File: config.mk
export PLATFORM = ihp-sg13g2
export DESIGN_NAME = mult_rr_scheduler_flat
export DESIGN_NICKNAME = d
export VERILOG_FILES = /design/src/rtl/mult_rr_scheduler_pkg.sv /design/src/rtl/mult_rr_scheduler_if.sv /design/src/rtl/mult_rr_scheduler_rr_arbiter.sv /design/src/rtl/mult_rr_scheduler.sv /design/src/flat_wrapper.sv
export SDC_FILE = /design/constraint.sdc
export NUM_CORES = 1
export LEC_CHECK = 0
export BUFFER_PORTS_ARGS = -buffer_cell sg13g2_buf_4
export CORE_UTILIZATION = 49
export DETAILED_ROUTE_END_ITERATION = 6
export MAX_ROUTING_LAYER = Metal4
export PLACE_DENSITY_LB_ADDON = 0.1
export RECOVER_POWER = 25
export SLEW_MARGIN = 20
export SYNTH_ARGS = -nofsm -noshare
export SYNTH_HDL_FRONTEND = slang
export SYNTH_HIERARCHICAL = 1
export SYNTH_SLANG_ARGS = --single-unit
File: constraint.sdc
create_clock -name clock -period 2.5 [get_ports clock]
set_input_delay 0 -clock clock [delete_from_list [all_inputs] [get_ports clock]]
set_output_delay 0 -clock clock [all_outputs]
set_load 0.01 [all_outputs]
File: src/rtl/mult_rr_scheduler_pkg.sv
// Shared types for the round-robin multiplier scheduler.
// Status/state encodings, operand/result types and parity helpers.
package mult_rr_pkg;

  typedef enum logic [1:0] {
    ST_OK       = 2'd0,
    ST_ARG_PERR = 2'd1,
    ST_RES_PERR = 2'd2,
    ST_TIMEOUT  = 2'd3
  } status_t;

  typedef enum logic [1:0] {
    S_IDLE,
    S_ISSUE,
    S_WAIT_RES,
    S_RESPOND
  } state_t;

  typedef logic signed [15:0] operand_t;
  typedef logic signed [31:0] result_t;

  function automatic logic par_op(operand_t v);
    return ^v;
  endfunction

  function automatic logic par_res(result_t v);
    return ^v;
  endfunction

endpackage

File: src/rtl/mult_rr_scheduler_if.sv
// Requester-side and multiplier-side bundles for the scheduler.
// slave/master modports give the scheduler's view of each bundle.
interface mult_rr_req_if
  import mult_rr_pkg::*;
#(
  parameter int N = 4
) ();
  logic [N-1:0]    in_valid;
  logic [N-1:0]    in_ready;
  logic [N*16-1:0] in_a;
  logic [N*16-1:0] in_b;
  logic            inject_perr;
  logic [N-1:0]    out_valid;
  logic [N-1:0]    out_ready;
  result_t         out_result;
  status_t         out_status;

  modport slave (
    input  in_valid, in_a, in_b,
    input  inject_perr, out_ready,
    output in_ready, out_valid,
    output out_result, out_status
  );

  modport master (
    output in_valid, in_a, in_b,
    output inject_perr, out_ready,
    input  in_ready, out_valid,
    input  out_result, out_status
  );
endinterface

interface mult_rr_mul_if
  import mult_rr_pkg::*;
();
  operand_t mul_arg_a;
  operand_t mul_arg_b;
  logic     mul_arg_a_parity;
  logic     mul_arg_b_parity;
  logic     mul_req;
  logic     mul_ack;
  result_t  mul_result;
  logic     mul_result_parity;
  logic     mul_result_rdy;
  logic     mul_arg_parity_error;

  modport master (
    output mul_arg_a, mul_arg_b,
    output mul_arg_a_parity,
    output mul_arg_b_parity,
    output mul_req,
    input  mul_ack, mul_result,
    input  mul_result_parity,
    input  mul_result_rdy,
    input  mul_arg_parity_error
  );

  modport slave (
    input  mul_arg_a, mul_arg_b,
    input  mul_arg_a_parity,
    input  mul_arg_b_parity,
    input  mul_req,
    output mul_ack, mul_result,
    output mul_result_parity,
    output mul_result_rdy,
    output mul_arg_parity_error
  );
endinterface

File: src/rtl/mult_rr_scheduler_rr_arbiter.sv
// Combinational round-robin pick: first valid index after the pointer.
// Grant is one-hot; o_any flags that some requester is valid.
module rr_arbiter #(
  parameter int N  = 4,
  parameter int IW = $clog2(N)
) (
  input  logic [N-1:0]  i_valid,
  input  logic [IW-1:0] i_ptr,
  output logic [N-1:0]  o_grant,
  output logic [IW-1:0] o_idx,
  output logic          o_any
);

  int          w_k;
  logic [IW-1:0] w_j;
  logic        w_found;

  always_comb begin
    o_grant = '0;
    o_idx   = '0;
    w_found = 1'b0;
    w_k     = 0;
    w_j     = '0;
    for (int k = 1; k <= N; k++) begin
      w_k = int'(i_ptr) + k;
      if (w_k >= N) w_k = w_k - N;
      w_j = IW'(w_k);
      if (!w_found && i_valid[w_j]) begin
        w_found    = 1'b1;
        o_grant[w_j] = 1'b1;
        o_idx      = w_j;
      end
    end
  end

  assign o_any = |i_valid;

endmodule

File: src/rtl/mult_rr_scheduler.sv
// Round-robin scheduler sharing one parity-protected 16x16 multiplier.
// FSM: IDLE -> ISSUE -> WAIT_RES -> RESPOND, with timeout and status.
module mult_rr_scheduler
  import mult_rr_pkg::*;
#(
  parameter int NUM_REQ     = 4,
  parameter int TIMEOUT_CYC = 64
) (
  input logic         clock,
  input logic         reset,
  mult_rr_req_if.slave req,
  mult_rr_mul_if.master mul
);

  localparam int IW = $clog2(NUM_REQ);
  localparam int TW = $clog2(TIMEOUT_CYC) + 1;

  state_t        r_state, w_state;
  logic [IW-1:0] r_ptr, r_id, w_idx;
  logic [NUM_REQ-1:0] w_grant;
  logic          w_any;
  operand_t      r_a, r_b;
  logic          r_pa, r_pb, r_inj;
  logic [TW-1:0] r_tmo;
  result_t       r_res, w_res;
  status_t       r_sts, w_sts;
  logic          w_accept, w_done, w_to, w_tmo, w_inj;
  operand_t      w_a [NUM_REQ];
  operand_t      w_b [NUM_REQ];

  rr_arbiter #(.N(NUM_REQ)) u_arb (
    .i_valid (req.in_valid),
    .i_ptr   (r_ptr),
    .o_grant (w_grant),
    .o_idx   (w_idx),
    .o_any   (w_any)
  );

  always_comb begin
    for (int i = 0; i < NUM_REQ; i++) begin
      w_a[i] = req.in_a[i*16 +: 16];
      w_b[i] = req.in_b[i*16 +: 16];
    end
  end

  assign w_tmo = (r_tmo == TW'(TIMEOUT_CYC - 1));
  assign w_inj = r_inj | req.inject_perr;

  always_comb begin
    w_sts = ST_OK;
    if (mul.mul_arg_parity_error)
      w_sts = ST_ARG_PERR;
    else if (mul.mul_result_parity != par_res(mul.mul_result))
      w_sts = ST_RES_PERR;
    w_res = (w_sts == ST_OK) ? mul.mul_result : '0;
  end

  always_ff @(posedge clock or negedge reset) begin
    if (!reset) r_state <= S_IDLE;
    else        r_state <= w_state;
  end

  always_comb begin
    w_state  = r_state;
    w_accept = 1'b0;
    w_done   = 1'b0;
    w_to     = 1'b0;
    unique case (r_state)
      S_IDLE: begin
        if (w_any) begin
          w_accept = 1'b1;
          w_state  = S_ISSUE;
        end
      end
      S_ISSUE: begin
        if (mul.mul_ack && mul.mul_result_rdy) begin
          w_done  = 1'b1;
          w_state = S_RESPOND;
        end else if (w_tmo) begin
          w_to    = 1'b1;
          w_state = S_RESPOND;
        end else if (mul.mul_ack) begin
          w_state = S_WAIT_RES;
        end
      end
      S_WAIT_RES: begin
        if (mul.mul_result_rdy) begin
          w_done  = 1'b1;
          w_state = S_RESPOND;
        end else if (w_tmo) begin
          w_to    = 1'b1;
          w_state = S_RESPOND;
        end
      end
      S_RESPOND: begin
        if (req.out_ready[r_id]) w_state = S_IDLE;
      end
      default: w_state = S_IDLE;
    endcase
  end

  always_ff @(posedge clock or negedge reset) begin
    if (!reset) begin
      r_ptr <= IW'(NUM_REQ - 1);
      r_id  <= '0;
      r_a   <= '0;
      r_b   <= '0;
      r_pa  <= 1'b0;
      r_pb  <= 1'b0;
      r_inj <= 1'b0;
      r_tmo <= '0;
      r_res <= '0;
      r_sts <= ST_OK;
    end else begin
      if (w_accept) begin
        r_a   <= w_a[w_idx];
        r_b   <= w_b[w_idx];
        r_pa  <= par_op(w_a[w_idx]) ^ w_inj;
        r_pb  <= par_op(w_b[w_idx]);
        r_id  <= w_idx;
        r_ptr <= w_idx;
        r_inj <= 1'b0;
        r_tmo <= '0;
      end else begin
        r_inj <= w_inj;
        if (r_state == S_ISSUE || r_state == S_WAIT_RES)
          r_tmo <= r_tmo + TW'(1);
      end
      if (w_done) begin
        r_res <= w_res;
        r_sts <= w_sts;
      end else if (w_to) begin
        r_res <= '0;
        r_sts <= ST_TIMEOUT;
      end
    end
  end

  // in_ready is gated by reset so every output reads 0 while held in reset
  assign req.in_ready   = (r_state == S_IDLE && reset) ? w_grant : '0;
  assign req.out_valid  = (r_state == S_RESPOND) ?
                          (NUM_REQ'(1) << r_id) : '0;
  assign req.out_result = r_res;
  assign req.out_status = r_sts;

  assign mul.mul_req          = (r_state == S_ISSUE);
  assign mul.mul_arg_a        = r_a;
  assign mul.mul_arg_b        = r_b;
  assign mul.mul_arg_a_parity = r_pa;
  assign mul.mul_arg_b_parity = r_pb;

endmodule

File: src/flat_wrapper.sv
// flat-port wrapper written by rule: the top's interface ports become plain ports
module mult_rr_scheduler_flat import mult_rr_pkg::*;
#(
  parameter int NUM_REQ     = 4,
  parameter int TIMEOUT_CYC = 64
)
  (clock, reset, req_in_valid, req_in_a, req_in_b, req_inject_perr, req_out_ready, req_in_ready, req_out_valid, req_out_result, req_out_status, mul_mul_arg_a, mul_mul_arg_b, mul_mul_arg_a_parity, mul_mul_arg_b_parity, mul_mul_req, mul_mul_ack, mul_mul_result, mul_mul_result_parity, mul_mul_result_rdy, mul_mul_arg_parity_error);
  mult_rr_req_if #(.N((4))) req_i ();
  mult_rr_mul_if mul_i ();
  input logic clock;
  input logic reset;
  input wire logic [$bits(req_i.in_valid)-1:0] req_in_valid;
  input wire logic [$bits(req_i.in_a)-1:0] req_in_a;
  input wire logic [$bits(req_i.in_b)-1:0] req_in_b;
  input wire logic [$bits(req_i.inject_perr)-1:0] req_inject_perr;
  input wire logic [$bits(req_i.out_ready)-1:0] req_out_ready;
  output wire logic [$bits(req_i.in_ready)-1:0] req_in_ready;
  output wire logic [$bits(req_i.out_valid)-1:0] req_out_valid;
  output wire logic [$bits(req_i.out_result)-1:0] req_out_result;
  output wire logic [$bits(req_i.out_status)-1:0] req_out_status;
  output wire logic [$bits(mul_i.mul_arg_a)-1:0] mul_mul_arg_a;
  output wire logic [$bits(mul_i.mul_arg_b)-1:0] mul_mul_arg_b;
  output wire logic [$bits(mul_i.mul_arg_a_parity)-1:0] mul_mul_arg_a_parity;
  output wire logic [$bits(mul_i.mul_arg_b_parity)-1:0] mul_mul_arg_b_parity;
  output wire logic [$bits(mul_i.mul_req)-1:0] mul_mul_req;
  input wire logic [$bits(mul_i.mul_ack)-1:0] mul_mul_ack;
  input wire logic [$bits(mul_i.mul_result)-1:0] mul_mul_result;
  input wire logic [$bits(mul_i.mul_result_parity)-1:0] mul_mul_result_parity;
  input wire logic [$bits(mul_i.mul_result_rdy)-1:0] mul_mul_result_rdy;
  input wire logic [$bits(mul_i.mul_arg_parity_error)-1:0] mul_mul_arg_parity_error;
  assign req_i.in_valid = req_in_valid;
  assign req_i.in_a = req_in_a;
  assign req_i.in_b = req_in_b;
  assign req_i.inject_perr = req_inject_perr;
  assign req_i.out_ready = req_out_ready;
  assign req_in_ready = req_i.in_ready;
  assign req_out_valid = req_i.out_valid;
  assign req_out_result = req_i.out_result;
  assign req_out_status = req_i.out_status;
  assign mul_mul_arg_a = mul_i.mul_arg_a;
  assign mul_mul_arg_b = mul_i.mul_arg_b;
  assign mul_mul_arg_a_parity = mul_i.mul_arg_a_parity;
  assign mul_mul_arg_b_parity = mul_i.mul_arg_b_parity;
  assign mul_mul_req = mul_i.mul_req;
  assign mul_i.mul_ack = mul_mul_ack;
  assign mul_i.mul_result = mul_mul_result;
  assign mul_i.mul_result_parity = mul_mul_result_parity;
  assign mul_i.mul_result_rdy = mul_mul_result_rdy;
  assign mul_i.mul_arg_parity_error = mul_mul_arg_parity_error;
  mult_rr_scheduler #(.NUM_REQ(NUM_REQ), .TIMEOUT_CYC(TIMEOUT_CYC)) u_core (.clock(clock), .reset(reset), .req(req_i), .mul(mul_i));
endmodule
* Word-level counts from Yosys, hierarchy flattened *
Index checks and enable logic that the tools add are counted.

cells by class
  $lt $le $gt $ge = 14
  reduce and logical (&&, ||, !) cells = 22
  mux-type cells = 68
  add/subtract/negate cells = 9
  shift-type cells = 1
  equality and inequality tests = 9
  bitwise logic cells = 6

operators with widths
  kind                                                        count
  2-to-1 mux 32 bit                                           3
  binary-select mux 16 bit (select 2 bit)                     2
  2-to-1 mux 16 bit                                           4
  2-to-1 mux 2 bit                                            19
  XOR reduction 16 bit                                        2
  XOR reduction 32 bit                                        1
  2-to-1 mux 4 bit                                            6
  2-to-1 mux 1 bit                                            20
  less-than comparator 2 x 3 -> 1 bit, second input constant  5
  2-to-1 mux 7 bit                                            2
  >= comparator 3 bit, second input constant                  4
  bitwise OR 4 bit                                            3
  binary-select mux 1 bit (select 2 bit)                      5
  logical AND 1 bit                                           9
  demux 1 bit (select 2 bit)                                  4
  >= comparator 2 x 1 -> 1 bit, second input constant         4
  one-hot mux 2 bit (4 select lines)                          1
  subtractor 2 x 1 -> 2 bit, second input constant            4
  adder 7 x 1 -> 7 bit, second input constant                 1
  == test 7 x 6 -> 1 bit, second input constant               1
  adder 2 x 2 -> 3 bit, second input constant                 2
  adder 2 x 3 -> 4 bit, second input constant                 1
  == test 2 bit, second input constant                        2
  >= comparator 4 x 3 -> 1 bit, second input constant         1
  other kinds (18)                                            23

word-level totals
  logic and storage cells = 140
  register bits = 82

* Longest topological paths before layout *
Gate-level depths: netlist of the first run.

  depth in word-level cells = 21
  depth in mapped cells = 14
  gate-level depth less buffers = 11

* Modules after synthesis *
Netlist of the first run, hierarchy kept.

modules (own cells, without submodules)
  module             cells each  instances  area each (µm²)
  mult_rr_scheduler  380         1          8660.1
  rr_arbiter         38          1          337.4

* Least setup slack after synthesis of the first run *
No wires, ideal clock.

  path kind = flip-flop to flip-flop
  start = reg u_core.r_ptr[1]
  end = reg u_core.r_pb, in the netlist u_core/mul.mul_arg_b_parity
  arrival = 1617 ps
  library setup time = 129 ps
  stages on the path, launching flop included = 15
  path slack = 754 ps
  path buffers = 4
  cells stage by stage = dfrbpq_1 inv_1 buf_8 nand2b_1 a21oi_1 o21ai_1 buf_8 buf_8 buf_8 mux4_1 xnor2_1 xnor2_1 xnor2_1 xnor2_1 o21ai_1

on the way
  longest elaborated chain between the ends = 20
  elaborated cells between the ends (all ways) = 42
  those cells by class = 8 x add/sub; 4 x order compare; 22 x mux; 1 x bitwise; 7 x reduce/logical

RTL lines
  what                                                                     line                                source
  start: declaration                                                       mult_rr_scheduler.sv:19             logic [IW-1:0] r_ptr, r_id, w_idx;
  start signal: assignment                                                 mult_rr_scheduler.sv:104            r_ptr <= IW'(NUM_REQ - 1);
  start signal: assignment                                                 mult_rr_scheduler.sv:121            r_ptr <= w_idx;
  adder 2 x 1 -> 3 bit                                                     mult_rr_scheduler_rr_arbiter.sv:25  w_k = int'(i_ptr) + k;
  >= comparator 3 bit / subtractor 2 x 1 -> 2 bit (equally long branches)  mult_rr_scheduler_rr_arbiter.sv:26  if (w_k >= N) w_k = w_k - N;
  2-to-1 mux 2 bit                                                         mult_rr_scheduler_rr_arbiter.sv:26
  binary-select mux 1 bit (select 2 bit)                                   mult_rr_scheduler_rr_arbiter.sv:28  if (!w_found && i_valid[w_j]) begin
  2-to-1 mux 1 bit (implied by the code)                                   mult_rr_scheduler_rr_arbiter.sv:28
  2-to-1 mux 1 bit                                                         mult_rr_scheduler_rr_arbiter.sv:28
  logical NOT 1 bit                                                        mult_rr_scheduler_rr_arbiter.sv:28
  logical AND 1 bit                                                        mult_rr_scheduler_rr_arbiter.sv:28
  (+4 left out)                                                            n/a
  logical NOT 1 bit                                                        mult_rr_scheduler_rr_arbiter.sv:28
  logical AND 1 bit                                                        mult_rr_scheduler_rr_arbiter.sv:28
  2-to-1 mux 2 bit *                                                       mult_rr_scheduler_rr_arbiter.sv:28
  via u_core.w_idx[0]                                                      mult_rr_scheduler.sv:19
  NOT 2 -> 3 bit (implied by the code) *                                   mult_rr_scheduler.sv:119            r_pb <= par_op(w_b[w_idx]);
  binary-select mux 16 bit (select 2 bit) *                                mult_rr_scheduler.sv:119
  2-to-1 mux 16 bit (implied by the code) * (2 in series)                  mult_rr_scheduler.sv:119
  XOR reduction 16 bit *                                                   mult_rr_scheduler_pkg.sv:23         return ^v;
  end signal: assignment                                                   mult_rr_scheduler.sv:119
  end: declaration                                                         mult_rr_scheduler.sv:23             logic r_pa, r_pb, r_inj;

Mark *: on every way through the listed nets, which the timed path passes. The rest lies on a longest branch. The select of a mux whose other input is x is not followed.
A chain may end at the register's enable or synchronous reset.

* Worst setup path in the final report of the first run *
Same ends and word-level chain as after synthesis.

==> results.yml, run 1 <==
outcome:
  outcome: "complete, but fails checks"
  violations: "max-fanout violations"
run:
  max_cap_viol_count: 0
setup_path:
  critPathCapture: "u_core/mul.mul_arg_b_parity"
  crit_path_start_kind: "flop"
  reg2reg_depth: 13
  worst_setup_path_end_kind: "flop"
  crit_arrival_ns: 2.42
  slowest_delay_ns: 0.28
  cp_slowest_cell: "mux4_1"
  regToRegStartpoint: "u_core/r_ptr[1]"
  worstPathMaxFanout: 8
  cpMostUsedCell: "xnor2_1"
  critPathBufInv: 4
  r2r_setup_slack_ns: 0.28
  r2r_end: "u_core/mul.mul_arg_b_parity"
  crit_chain: "inv_1 -> buf_1 -> mux2_1 -> a22oi_1 -> o21ai_1 -> buf_2 -> buf_2 -> mux4_1 -> xor2_1 -> xnor2_1 -> xnor2_1 -> xnor2_1 -> o21ai_1"
  crit_start: "u_core/r_ptr[1]"
  crit_type: "reg2reg"
  cp.required_ns: 2.70
  cp.depth: 13
  critPathTopFamily: "buffers and inverters"
sta:
  drv_fanout: 1
  holdWs_ns: 0.0480
  hold_viol_final: 0
  slew-limit-headroom_pct: 81.5
  final.min_clock_period_ns: 2.22
  setup_tns_ns: 0
  drv_slew: 0
  rsz0062_at_grt: "false"
  period_share_pct: 88.7
  finalSetupViolations: 0
  clock.fmax_ghz: 0.451
  fin_skew_ns: 0.00797
  fin_ws_ns: 0.282
  worst_slew_pin_slew_ns: 0.464
layout:
  areaGrowthSynthToFinish_pct: 49.2
  fin_cells: 759
  drive_gt1_share_pct: 31.9
  diodes: 0
  final_net_count: 922
  final_area_sq_um: 13400
power_and_ir_drop:
  powerDensity_nw_per_um2: 511
  cellLeakagePower_uw: 0.409
  ir_worst_vdd_mv: 11.7
routing:
  num_vias: 4246
  firstDrtPassIters: 4
  avgRoutedWirePerCell_microns: 31.1
  finalWirelength_mm: 23.6
  drc: 0
  antenna_left: 0
  wl_metal3_mm: 11.2
  vias_per_cell: 5.59
  metal2Wirelength_mm: 12.1
  wl_metal4_microns: 307
  drt-initial-drc-count: 200
cts:
  cts_max_level: 4
  postCtsSetupBuffers: 0
  cts.sinks: 82
  clk_path_buf_depth: 2
  clk_pin_slew_ns: 0.04
  cts-root-buf: "buf_4"
  clkLatencyLatePin_ns: 0.34
  cts_tree: "done"
  cts_buffers: 17
floorplanning:
  core-area_sq_um: 17800
  rows: 35
  io_pins: 252
  initial_utilization_pct: 50.4
  tap_cells: 0
  die_x_microns: 171
  die_h_microns: 171
  die_area_sq_um: 29100
logic_synthesis:
  dominantRegCellSynth: "dfrbpq_1"
  synth_seq_cells: 82
  synth.avg_cell_area_sq_um: 21.5
  synth-xor-area-share_pct: 10.6
  syn_area_sq_um: 9000
  synth_comb_area_leader: "multiplexers"
  synth.area.top_cells: "dfrbpq_1, mux4_1, xnor2_1"
  synthSimpleGateAreaFrac_pct: 9.50
  synthCells: 418
  yosysMostFrequentCell: "dfrbpq_1"
  synth_cell_types: 29
  syn_nets: 593
  synthMuxAreaShare_pct: 20.8
  yosysSeqAreaShare_pct: 44.6
  synth-compound-area-share_pct: 8.21
  synth_top_area_cell: "dfrbpq_1"
  ys_warn_count: 5
  ys_top_cells_by_count: "dfrbpq_1, xnor2_1, and2_1, mux2_1"
  synth_top_area_share_pct: 44.6
global_routing:
  gr-total-overflow: 0
  grt_pass1_vias: 4832
  grt_usage_pct: 15.2
  antenna_found_initial: 0
  grt_max_degree: 17
  grt_pass1_wl_mm: 35.2
placement:
  dp_slack_ns: 0.297
  hpwl_mm: 19.2
  postPlaceCellArea_sq_um: 12500
  portBuffers: 251
  dp_cells: 690
  gp_congestion: 0.812
hold_path:
  hold_class: "in2reg"
==> placed cells by master (no fill, tap or decap), types with 15 or more instances in the layout <==
cell type / count
dfrbpq_1: 82
buf_8: 17
inv_1: 26
mux4_1: 33
a21o_1: 33
dlygate4sd3_1: 38
o21ai_1: 17
and2_1: 39
buf_1: 63
buf_4: 217
nor2_1: 21
mux2_1: 34
xnor2_1: 58
nand2_1: 15
==> state kept, by name (all words and copies together), names as in the netlist <==
| name | flops |
|---|---|
| u_core/mul.mul_arg_a_parity | 1 |
| u_core/r_tmo | 7 |
| u_core/r_state | 2 |
| u_core/r_inj | 1 |
| u_core/req.out_result | 32 |
| u_core/req.out_status | 2 |
| u_core/r_id | 2 |
| u_core/r_ptr | 2 |
| u_core/mul.mul_arg_a | 16 |
| u_core/mul.mul_arg_b_parity | 1 |
| u_core/mul.mul_arg_b | 16 |
==> per-layer routing <==
layer | share of wire [%] | GRT usage [%] | vias to the layer above
Metal1 | - | - | 2232
Metal2 | 51 | 26.1 | 1936
Metal3 | 48 | 18.6 | 78
Metal4 | 1.3 | 0 | 0
Metal5 | 0 | - | -
==> final cells by class <==
class / count / area, sq um
flip-flops and latches: 82 / 4020
inverters: 12 / 65.3
repair buffers: 334 / 4450
multi-input cells: 300 / 4430
fillers: 724 / 4420
clock buffers: 17 / 392
clock inverters: 14 / 76.2
==> metrics by stage <==
stage | utilization [%] | total power (uW)
after CTS | 76.1 | 7020
after global routing | 75.3 | 7220
after floorplan | - | 5020
after detailed placement | 70.0 | 6110
final | 75.3 | 6860
after global placement | 70.0 | 6040
==> cell families (layout without fill, tap and decap cells) <==
family	after synthesis	count (layout)
AO/OA/AOI/OAI	67	67
multiplexers	67	67
buffers and inverters	36	377
flip-flops	82	82
XOR/XNOR	66	66
AND/OR/NAND/NOR	100	100
==> power by group <==
group | switching [uW] | internal (uW)
clock | 360 | 499
sequential | 230 | 2600
combinational | 1310 | 1860
==> tightest hold or removal path, delay by kind of cell <==
family / cells / cell delay, ns
multiplexers: 2 / 0.26
buffers and inverters: 1 / 0.06
==> timing repair <==
item                                   4_1_cts  5_1_grt
endpoints found under the hold margin       40        0
resized for setup                            0        0
hold buffers                                38        0
==> how the worst min path moves through the flow <==
stage,startpoint,cells past startpoint,end,slack (ns)
floorplan,reset,0,u_core/mul.mul_arg_a[0],0.1
global placement,mul_mul_result[0],2,u_core/req.out_result[0],0.19
detailed placement,mul_mul_result[7],2,u_core/req.out_result[7],0.20
CTS,req_in_b[27],3,u_core/mul.mul_arg_b[11],0.04
global route,req_in_b[26],3,u_core/mul.mul_arg_b[10],0.03
finish,req_in_a[19],3,u_core/mul.mul_arg_a[3],0.05
No activity file was read; power rests on OpenSTA's default activity.
==> run 2: changes to the inputs <==
--- a/config.mk
+++ b/config.mk
@@ -5,9 +5,9 @@
 export SDC_FILE = /design/constraint.sdc
 export NUM_CORES = 1
 export LEC_CHECK = 0
-export BUFFER_PORTS_ARGS = -buffer_cell sg13g2_buf_4
-export CORE_UTILIZATION = 49
+export CORE_UTILIZATION = 60
 export DETAILED_ROUTE_END_ITERATION = 6
+export DONT_BUFFER_PORTS = 1
 export MAX_ROUTING_LAYER = Metal4
 export PLACE_DENSITY_LB_ADDON = 0.1
 export RECOVER_POWER = 25
==> results.yml, run 2 (same netlist as run 1, synthesis figures left out) <==
outcome:
  outcome: "complete, but fails checks"
  violations: "negative hold slack, max-fanout violations"
power_and_ir_drop:
  cellLeakagePower_uw: 0.331
  powerDensity_nw_per_um2: 598
  ir_worst_vdd_mv: 12.1
sta:
  rsz0062_at_grt: "false"
  finalSetupViolations: 0
  fin_skew_ns: 0.00775
  setup_tns_ns: 0
  fin_ws_ns: 0.192
  holdWs_ns: -0.00105
  slew-limit-headroom_pct: 87.1
  final.min_clock_period_ns: 2.31
  period_share_pct: 92.3
  drv_fanout: 1
  drv_slew: 0
  hold_viol_final: 1
  worst_slew_pin_slew_ns: 0.322
  clock.fmax_ghz: 0.433
floorplanning:
  die_h_microns: 157
  rows: 32
  io_pins: 252
  initial_utilization_pct: 61.0
  core-area_sq_um: 14700
  die_x_microns: 157
  tap_cells: 0
  die_area_sq_um: 24800
setup_path:
  r2r_setup_slack_ns: 0.19
  cpMostUsedCell: "xnor2_1"
  crit_arrival_ns: 2.51
  crit_type: "reg2reg"
  cp_slowest_cell: "buf_1"
  crit_chain: "inv_1 -> buf_1 -> nand2_1 -> a221oi_1 -> buf_8 -> buf_8 -> buf_2 -> buf_1 -> mux4_1 -> xnor2_1 -> xnor2_1 -> xnor2_1 -> xnor2_1 -> o21ai_1"
  crit_path_start_kind: "flop"
  worst_setup_path_end_kind: "flop"
  critPathTopFamily: "buffers and inverters"
  r2r_end: "u_core/mul.mul_arg_b_parity"
  critPathBufInv: 6
  slowest_delay_ns: 0.26
  reg2reg_depth: 14
  regToRegStartpoint: "u_core/r_ptr[1]"
  cp.required_ns: 2.70
  worstPathMaxFanout: 8
global_routing:
  gr-total-overflow: 0
  grt_pass1_vias: 3825
  grt_usage_pct: 15.3
  grt_max_degree: 83
  antenna_found_initial: 1
  grt_pass1_wl_mm: 29.7
placement:
  hpwl_mm: 14.5
  postPlaceCellArea_sq_um: 8810
  portBuffers: 0
  dp_slack_ns: 0.300
  gp_congestion: 0.902
cts:
  clk_path_buf_depth: 2
  postCtsSetupBuffers: 0
  cts-root-buf: "buf_4"
  cts_max_level: 4
  cts_tree: "done"
  cts.sinks: 82
  cts_buffers: 17
  clkLatencyLatePin_ns: 0.34
  clk_pin_slew_ns: 0.04
layout:
  final_net_count: 737
  multi_input_area_sq_um: 4430
  final_area_sq_um: 11100
  fillers: 558
  mostFrequentLayoutCell: "dlygate4sd3_1"
  largest_reg_flops: 32
  areaGrowthSynthToFinish_pct: 23.9
  mostFrequentLayoutCells: "dlygate4sd3_1, dfrbpq_1, xnor2_1"
  regArea_sq_um: 4020
  drive_gt1_share_pct: 5.23
  finish.utilization_pct: 75.6
routing:
  avgRoutedWirePerCell_microns: 38.0
  finalWirelength_mm: 21.9
  num_vias: 3765
  drc: 0
  firstDrtPassIters: 5
  antenna_left: 0
  drt-initial-drc-count: 156
  vias_per_cell: 6.54
hold_path:
  min_from: "req_in_a[29]"
  worst_hold_path.num_cells: 2
  hold_end: "u_core/mul.mul_arg_a[13]"
  hold_class: "in2reg"
run:
  max_cap_viol_count: 0
==> run 2: changes by cell type in the layout (fill, tap and decap cells not counted), sizes merged <==
cell and change:
antennanp +2, dlygate4sd2 -13, dlygate4sd3 +70, buf -242
==> run 2: metrics by stage <==
stage               cells  hold WS, ns  power [uW]
detailed placement    422        0.127        5350
floorplan             418       0.0970        5020
global route          576     0.000757        7020
CTS                   554      -0.0108        6590
finish                576     -0.00105        6660
global placement      422        0.125        5310
==> run 2: area by class of cell <==
class	count	area share, %
Antenna cell	2	0.0976
Clock buffer	17	3.52
Clock inverter	14	0.683
Inverter	12	0.586
Multi-Input combinational cell	300	39.7
Sequential cell	82	36.0
Timing Repair Buffer	149	19.4
==> run 2: power breakdown <==
group          internal [uW]  switching, uW
clock                    499            360
sequential              2610            421
combinational           1710           1060
total                   4820           1840
==> run 2: worst max path at each step <==
stage                    startpoint                           to  slack [ns]  cells after the start
floorplan           u_core/r_ptr[1]  u_core/mul.mul_arg_b_parity        0.75                     14
global placement    u_core/r_ptr[1]  u_core/mul.mul_arg_b_parity        0.33                     14
detailed placement  u_core/r_ptr[1]  u_core/mul.mul_arg_b_parity        0.30                     14
CTS                 u_core/r_ptr[1]  u_core/mul.mul_arg_b_parity        0.28                     14
global route        u_core/r_ptr[1]  u_core/mul.mul_arg_b_parity       0.004                     14
finish              u_core/r_ptr[1]  u_core/mul.mul_arg_b_parity        0.19                     14
==> run 2: worst register-to-register path: cells and delay by family, from the launching register on <==
kind	cells	stage delay [ns]
xor gates and xnor gates	4	0.51
buffers and inverters	6	0.86
AOI/OAI and AO/OA	2	0.31
and+or+nand+nor	1	0.10
DFF	1	0.18
muxes	1	0.22
==> run 2: layer usage <==
metal	vias up	wire length, microns	GRT usage [%]
Metal2	1793	11200	28.2
Metal4	0	897	0.111
Metal1	1858	-	-
Metal5	-	0	-
Metal3	114	9790	17.1
==> run 2: repair_timing <==
action	4_1_cts	5_1_grt
gates resized for setup	0	0
hold buffers	101	7
endpoints found under the hold margin	152	4
==> run 3: changes to the inputs <==
--- a/config.mk
+++ b/config.mk
@@ -5,6 +5,7 @@
 export SDC_FILE = /design/constraint.sdc
 export NUM_CORES = 1
 export LEC_CHECK = 0
+export ABC_AREA = 1
 export CORE_UTILIZATION = 60
 export DETAILED_ROUTE_END_ITERATION = 6
 export DONT_BUFFER_PORTS = 1
==> results.yml, run 3 <==
outcome:
  outcome: "complete, but fails checks"
  violations: "max-fanout violations"
setup_path:
  cp_slowest_cell: "dfrbpq_1"
  crit_path_start_kind: "flop"
  worst_setup_path_end_kind: "flop"
  critPathTopFamily: "simple AND/OR/NAND/NOR gates"
  crit_type: "reg2reg"
  critPathBufInv: 6
  worstPathMaxFanout: 8
  cp.required_ns: 2.71
  slowest_delay_ns: 0.18
  crit_chain: "inv_2 -> buf_8 -> xor2_1 -> nand2_2 -> nand2_2 -> nor2_2 -> nand3_1 -> nand2_2 -> or2_2 -> buf_8 -> buf_8 -> buf_8 -> buf_1 -> o21ai_1 -> nand2_2 -> xnor2_1 -> xnor2_1 -> xnor2_1 -> xnor2_1 -> a21oi_1"
  crit_arrival_ns: 2.58
routing:
  drt-initial-drc-count: 453
  finalWirelength_mm: 27.5
  vias_per_cell: 6.20
  wl_metal3_mm: 11.8
  avgRoutedWirePerCell_microns: 29.2
  wl_metal4_mm: 1.39
  antenna_left: 0
  metal2Wirelength_mm: 14.3
  num_vias: 5837
  drc: 0
  firstDrtPassIters: 4
layout:
  largest_reg_flops: 32
  diodes: 0
  final_net_count: 1105
  areaGrowthSynthToFinish_pct: 18.6
  mostFrequentLayoutCell: "nand2_1"
  mostFrequentLayoutCells: "nand2_1, dlygate4sd3_1, dfrbpq_1"
  fillers: 825
  final_area_sq_um: 12900
  drive_gt1_share_pct: 14.3
sta:
  period_share_pct: 95.0
  drv_slew: 0
  worst_slew_pin_slew_ns: 0.299
  fin_skew_ns: 0.00892
  hold_viol_final: 0
  fin_ws_ns: 0.126
  finalSetupViolations: 0
  drv_fanout: 1
  slew-limit-headroom_pct: 88.1
  clock.fmax_ghz: 0.421
  holdWs_ns: 0.0290
  final.min_clock_period_ns: 2.37
run:
  max_cap_viol_count: 0
cts:
  clkLatencyLatePin_ns: 0.34
  cts_tree: "done"
  clk_pin_slew_ns: 0.03
  cts_max_level: 4
  cts.sinks: 82
  cts-root-buf: "buf_4"
  cts_buffers: 17
  clk_path_buf_depth: 2
logic_synthesis:
  syn_area_sq_um: 10800
  ys_top_cells_by_count: "nand2_1, dfrbpq_1, nand3_1, inv_1, a21oi_1"
  synth_seq_cells: 82
  synth.area.top_cells: "dfrbpq_1, nand2_1, xnor2_1"
  dominantRegCellSynth: "dfrbpq_1"
  yosysSeqAreaShare_pct: 37.0
  synthCells: 755
  synth.avg_cell_area_sq_um: 14.4
  ys_warn_count: 5
  synth_top_area_cell: "dfrbpq_1"
  syn_nets: 930
  synth_cell_types: 31
  yosysMostFrequentCell: "nand2_1"
  synth_top_area_share_pct: 37.0
floorplanning:
  die_area_sq_um: 28700
  core-area_sq_um: 17700
  io_pins: 252
  die_x_microns: 169
  rows: 35
  initial_utilization_pct: 61.2
  die_h_microns: 169
  tap_cells: 0
global_routing:
  grt_pass1_wl_mm: 40.1
  gr-total-overflow: 0
  grt_max_degree: 83
  grt_pass1_vias: 5630
  antenna_found_initial: 0
  grt_usage_pct: 17.1
placement:
  portBuffers: 0
  gp_congestion: 0.778
  hpwl_mm: 19.1
  dp_slack_ns: -0.0293
  postPlaceCellArea_sq_um: 10300
hold_path:
  hold_class: "in2reg"
==> run 3: kinds of logic after synthesis <==
| family | synth area share (%) |
|---|---|
| AND/OR/NAND/NOR | 27.4 |
| multiplexers | 0.167 |
| flip-flops | 37.0 |
| XOR/XNOR | 8.43 |
| buffers and inverters | 13.7 |
| AO/OA/AOI/OAI | 13.2 |
==> run 3: worst register-to-register path: stages, from the launching register on <==
cell      delay (ns)
dfrbpq_1        0.18
inv_2           0.05
buf_8           0.09
xor2_1          0.16
nand2_2         0.11
nand2_2         0.09
nor2_2          0.08
nand3_1         0.07
nand2_2         0.07
or2_2           0.18
buf_8           0.11
buf_8           0.09
buf_8           0.09
buf_1           0.09
o21ai_1         0.16
nand2_2         0.10
xnor2_1         0.11
xnor2_1         0.12
xnor2_1         0.11
xnor2_1         0.12
a21oi_1         0.08
==> run 3: per-layer routing <==
metal   global-route usage (%)  up-vias  part of all wire, %
Metal4                   0.637        0                  5.0
Metal5                       -        -                    0
Metal3                    18.4      234                   43
Metal1                       -     2845                    -
Metal2                    31.8     2758                   52
==> run 3: what timing repair did <==
| action | in CTS | in global routing |
|---|---|---|
| hold endpoints to repair | 151 | 0 |
| hold buffers | 109 | 0 |
| setup endpoints to repair | 2 | 24 |
| resized for setup | 1 | 19 |
| gates cloned | 0 | 0 |
| pin swaps | 0 | 8 |
| setup buffers | 1 | 10 |
==> run 3: area by class of cell <==
type,instances,area (sq um),area share [%]
Sequential cell,82,4020,31.2
Multi-Input combinational cell,560,5370,41.7
Inverter,70,428,3.33
Clock buffer,17,392,3.05
Timing Repair Buffer,199,2580,20.1
Clock inverter,14,76.2,0.593
==> run 3: per-stage QoR <==
step	utilization, %	TNS (ns)	std cells
2_1_floorplan	-	0	755
3_3_place_gp	58.4	0	776
3_5_place_dp	58.4	-0.0293	776
4_1_cts	71.1	0	917
5_1_grt	72.6	-0.0503	942
6_report	72.6	0	942
==> run 3: final timing paths <==
kind	slack, ns	cells after the start	to	startpoint
min in group asynchronous	0.31	2	u_core/mul.mul_arg_b[8]	reset
worst min-delay path	0.03	3	u_core/req.out_status[0]	mul_mul_arg_parity_error
worst max-delay path	0.13	20	u_core/mul.mul_arg_b_parity	u_core/r_ptr[0]
worst max register to register	0.13	20	u_core/mul.mul_arg_b_parity	u_core/r_ptr[0]
max in group asynchronous	1.44	5	u_core/r_tmo[1]	reset
worst min register to register	0.30	2	u_core/r_tmo[5]	u_core/r_tmo[5]
Power of run 3 is not shown: default switching activity piles up to over one toggle a cycle in this logic, so the estimate is an artifact.
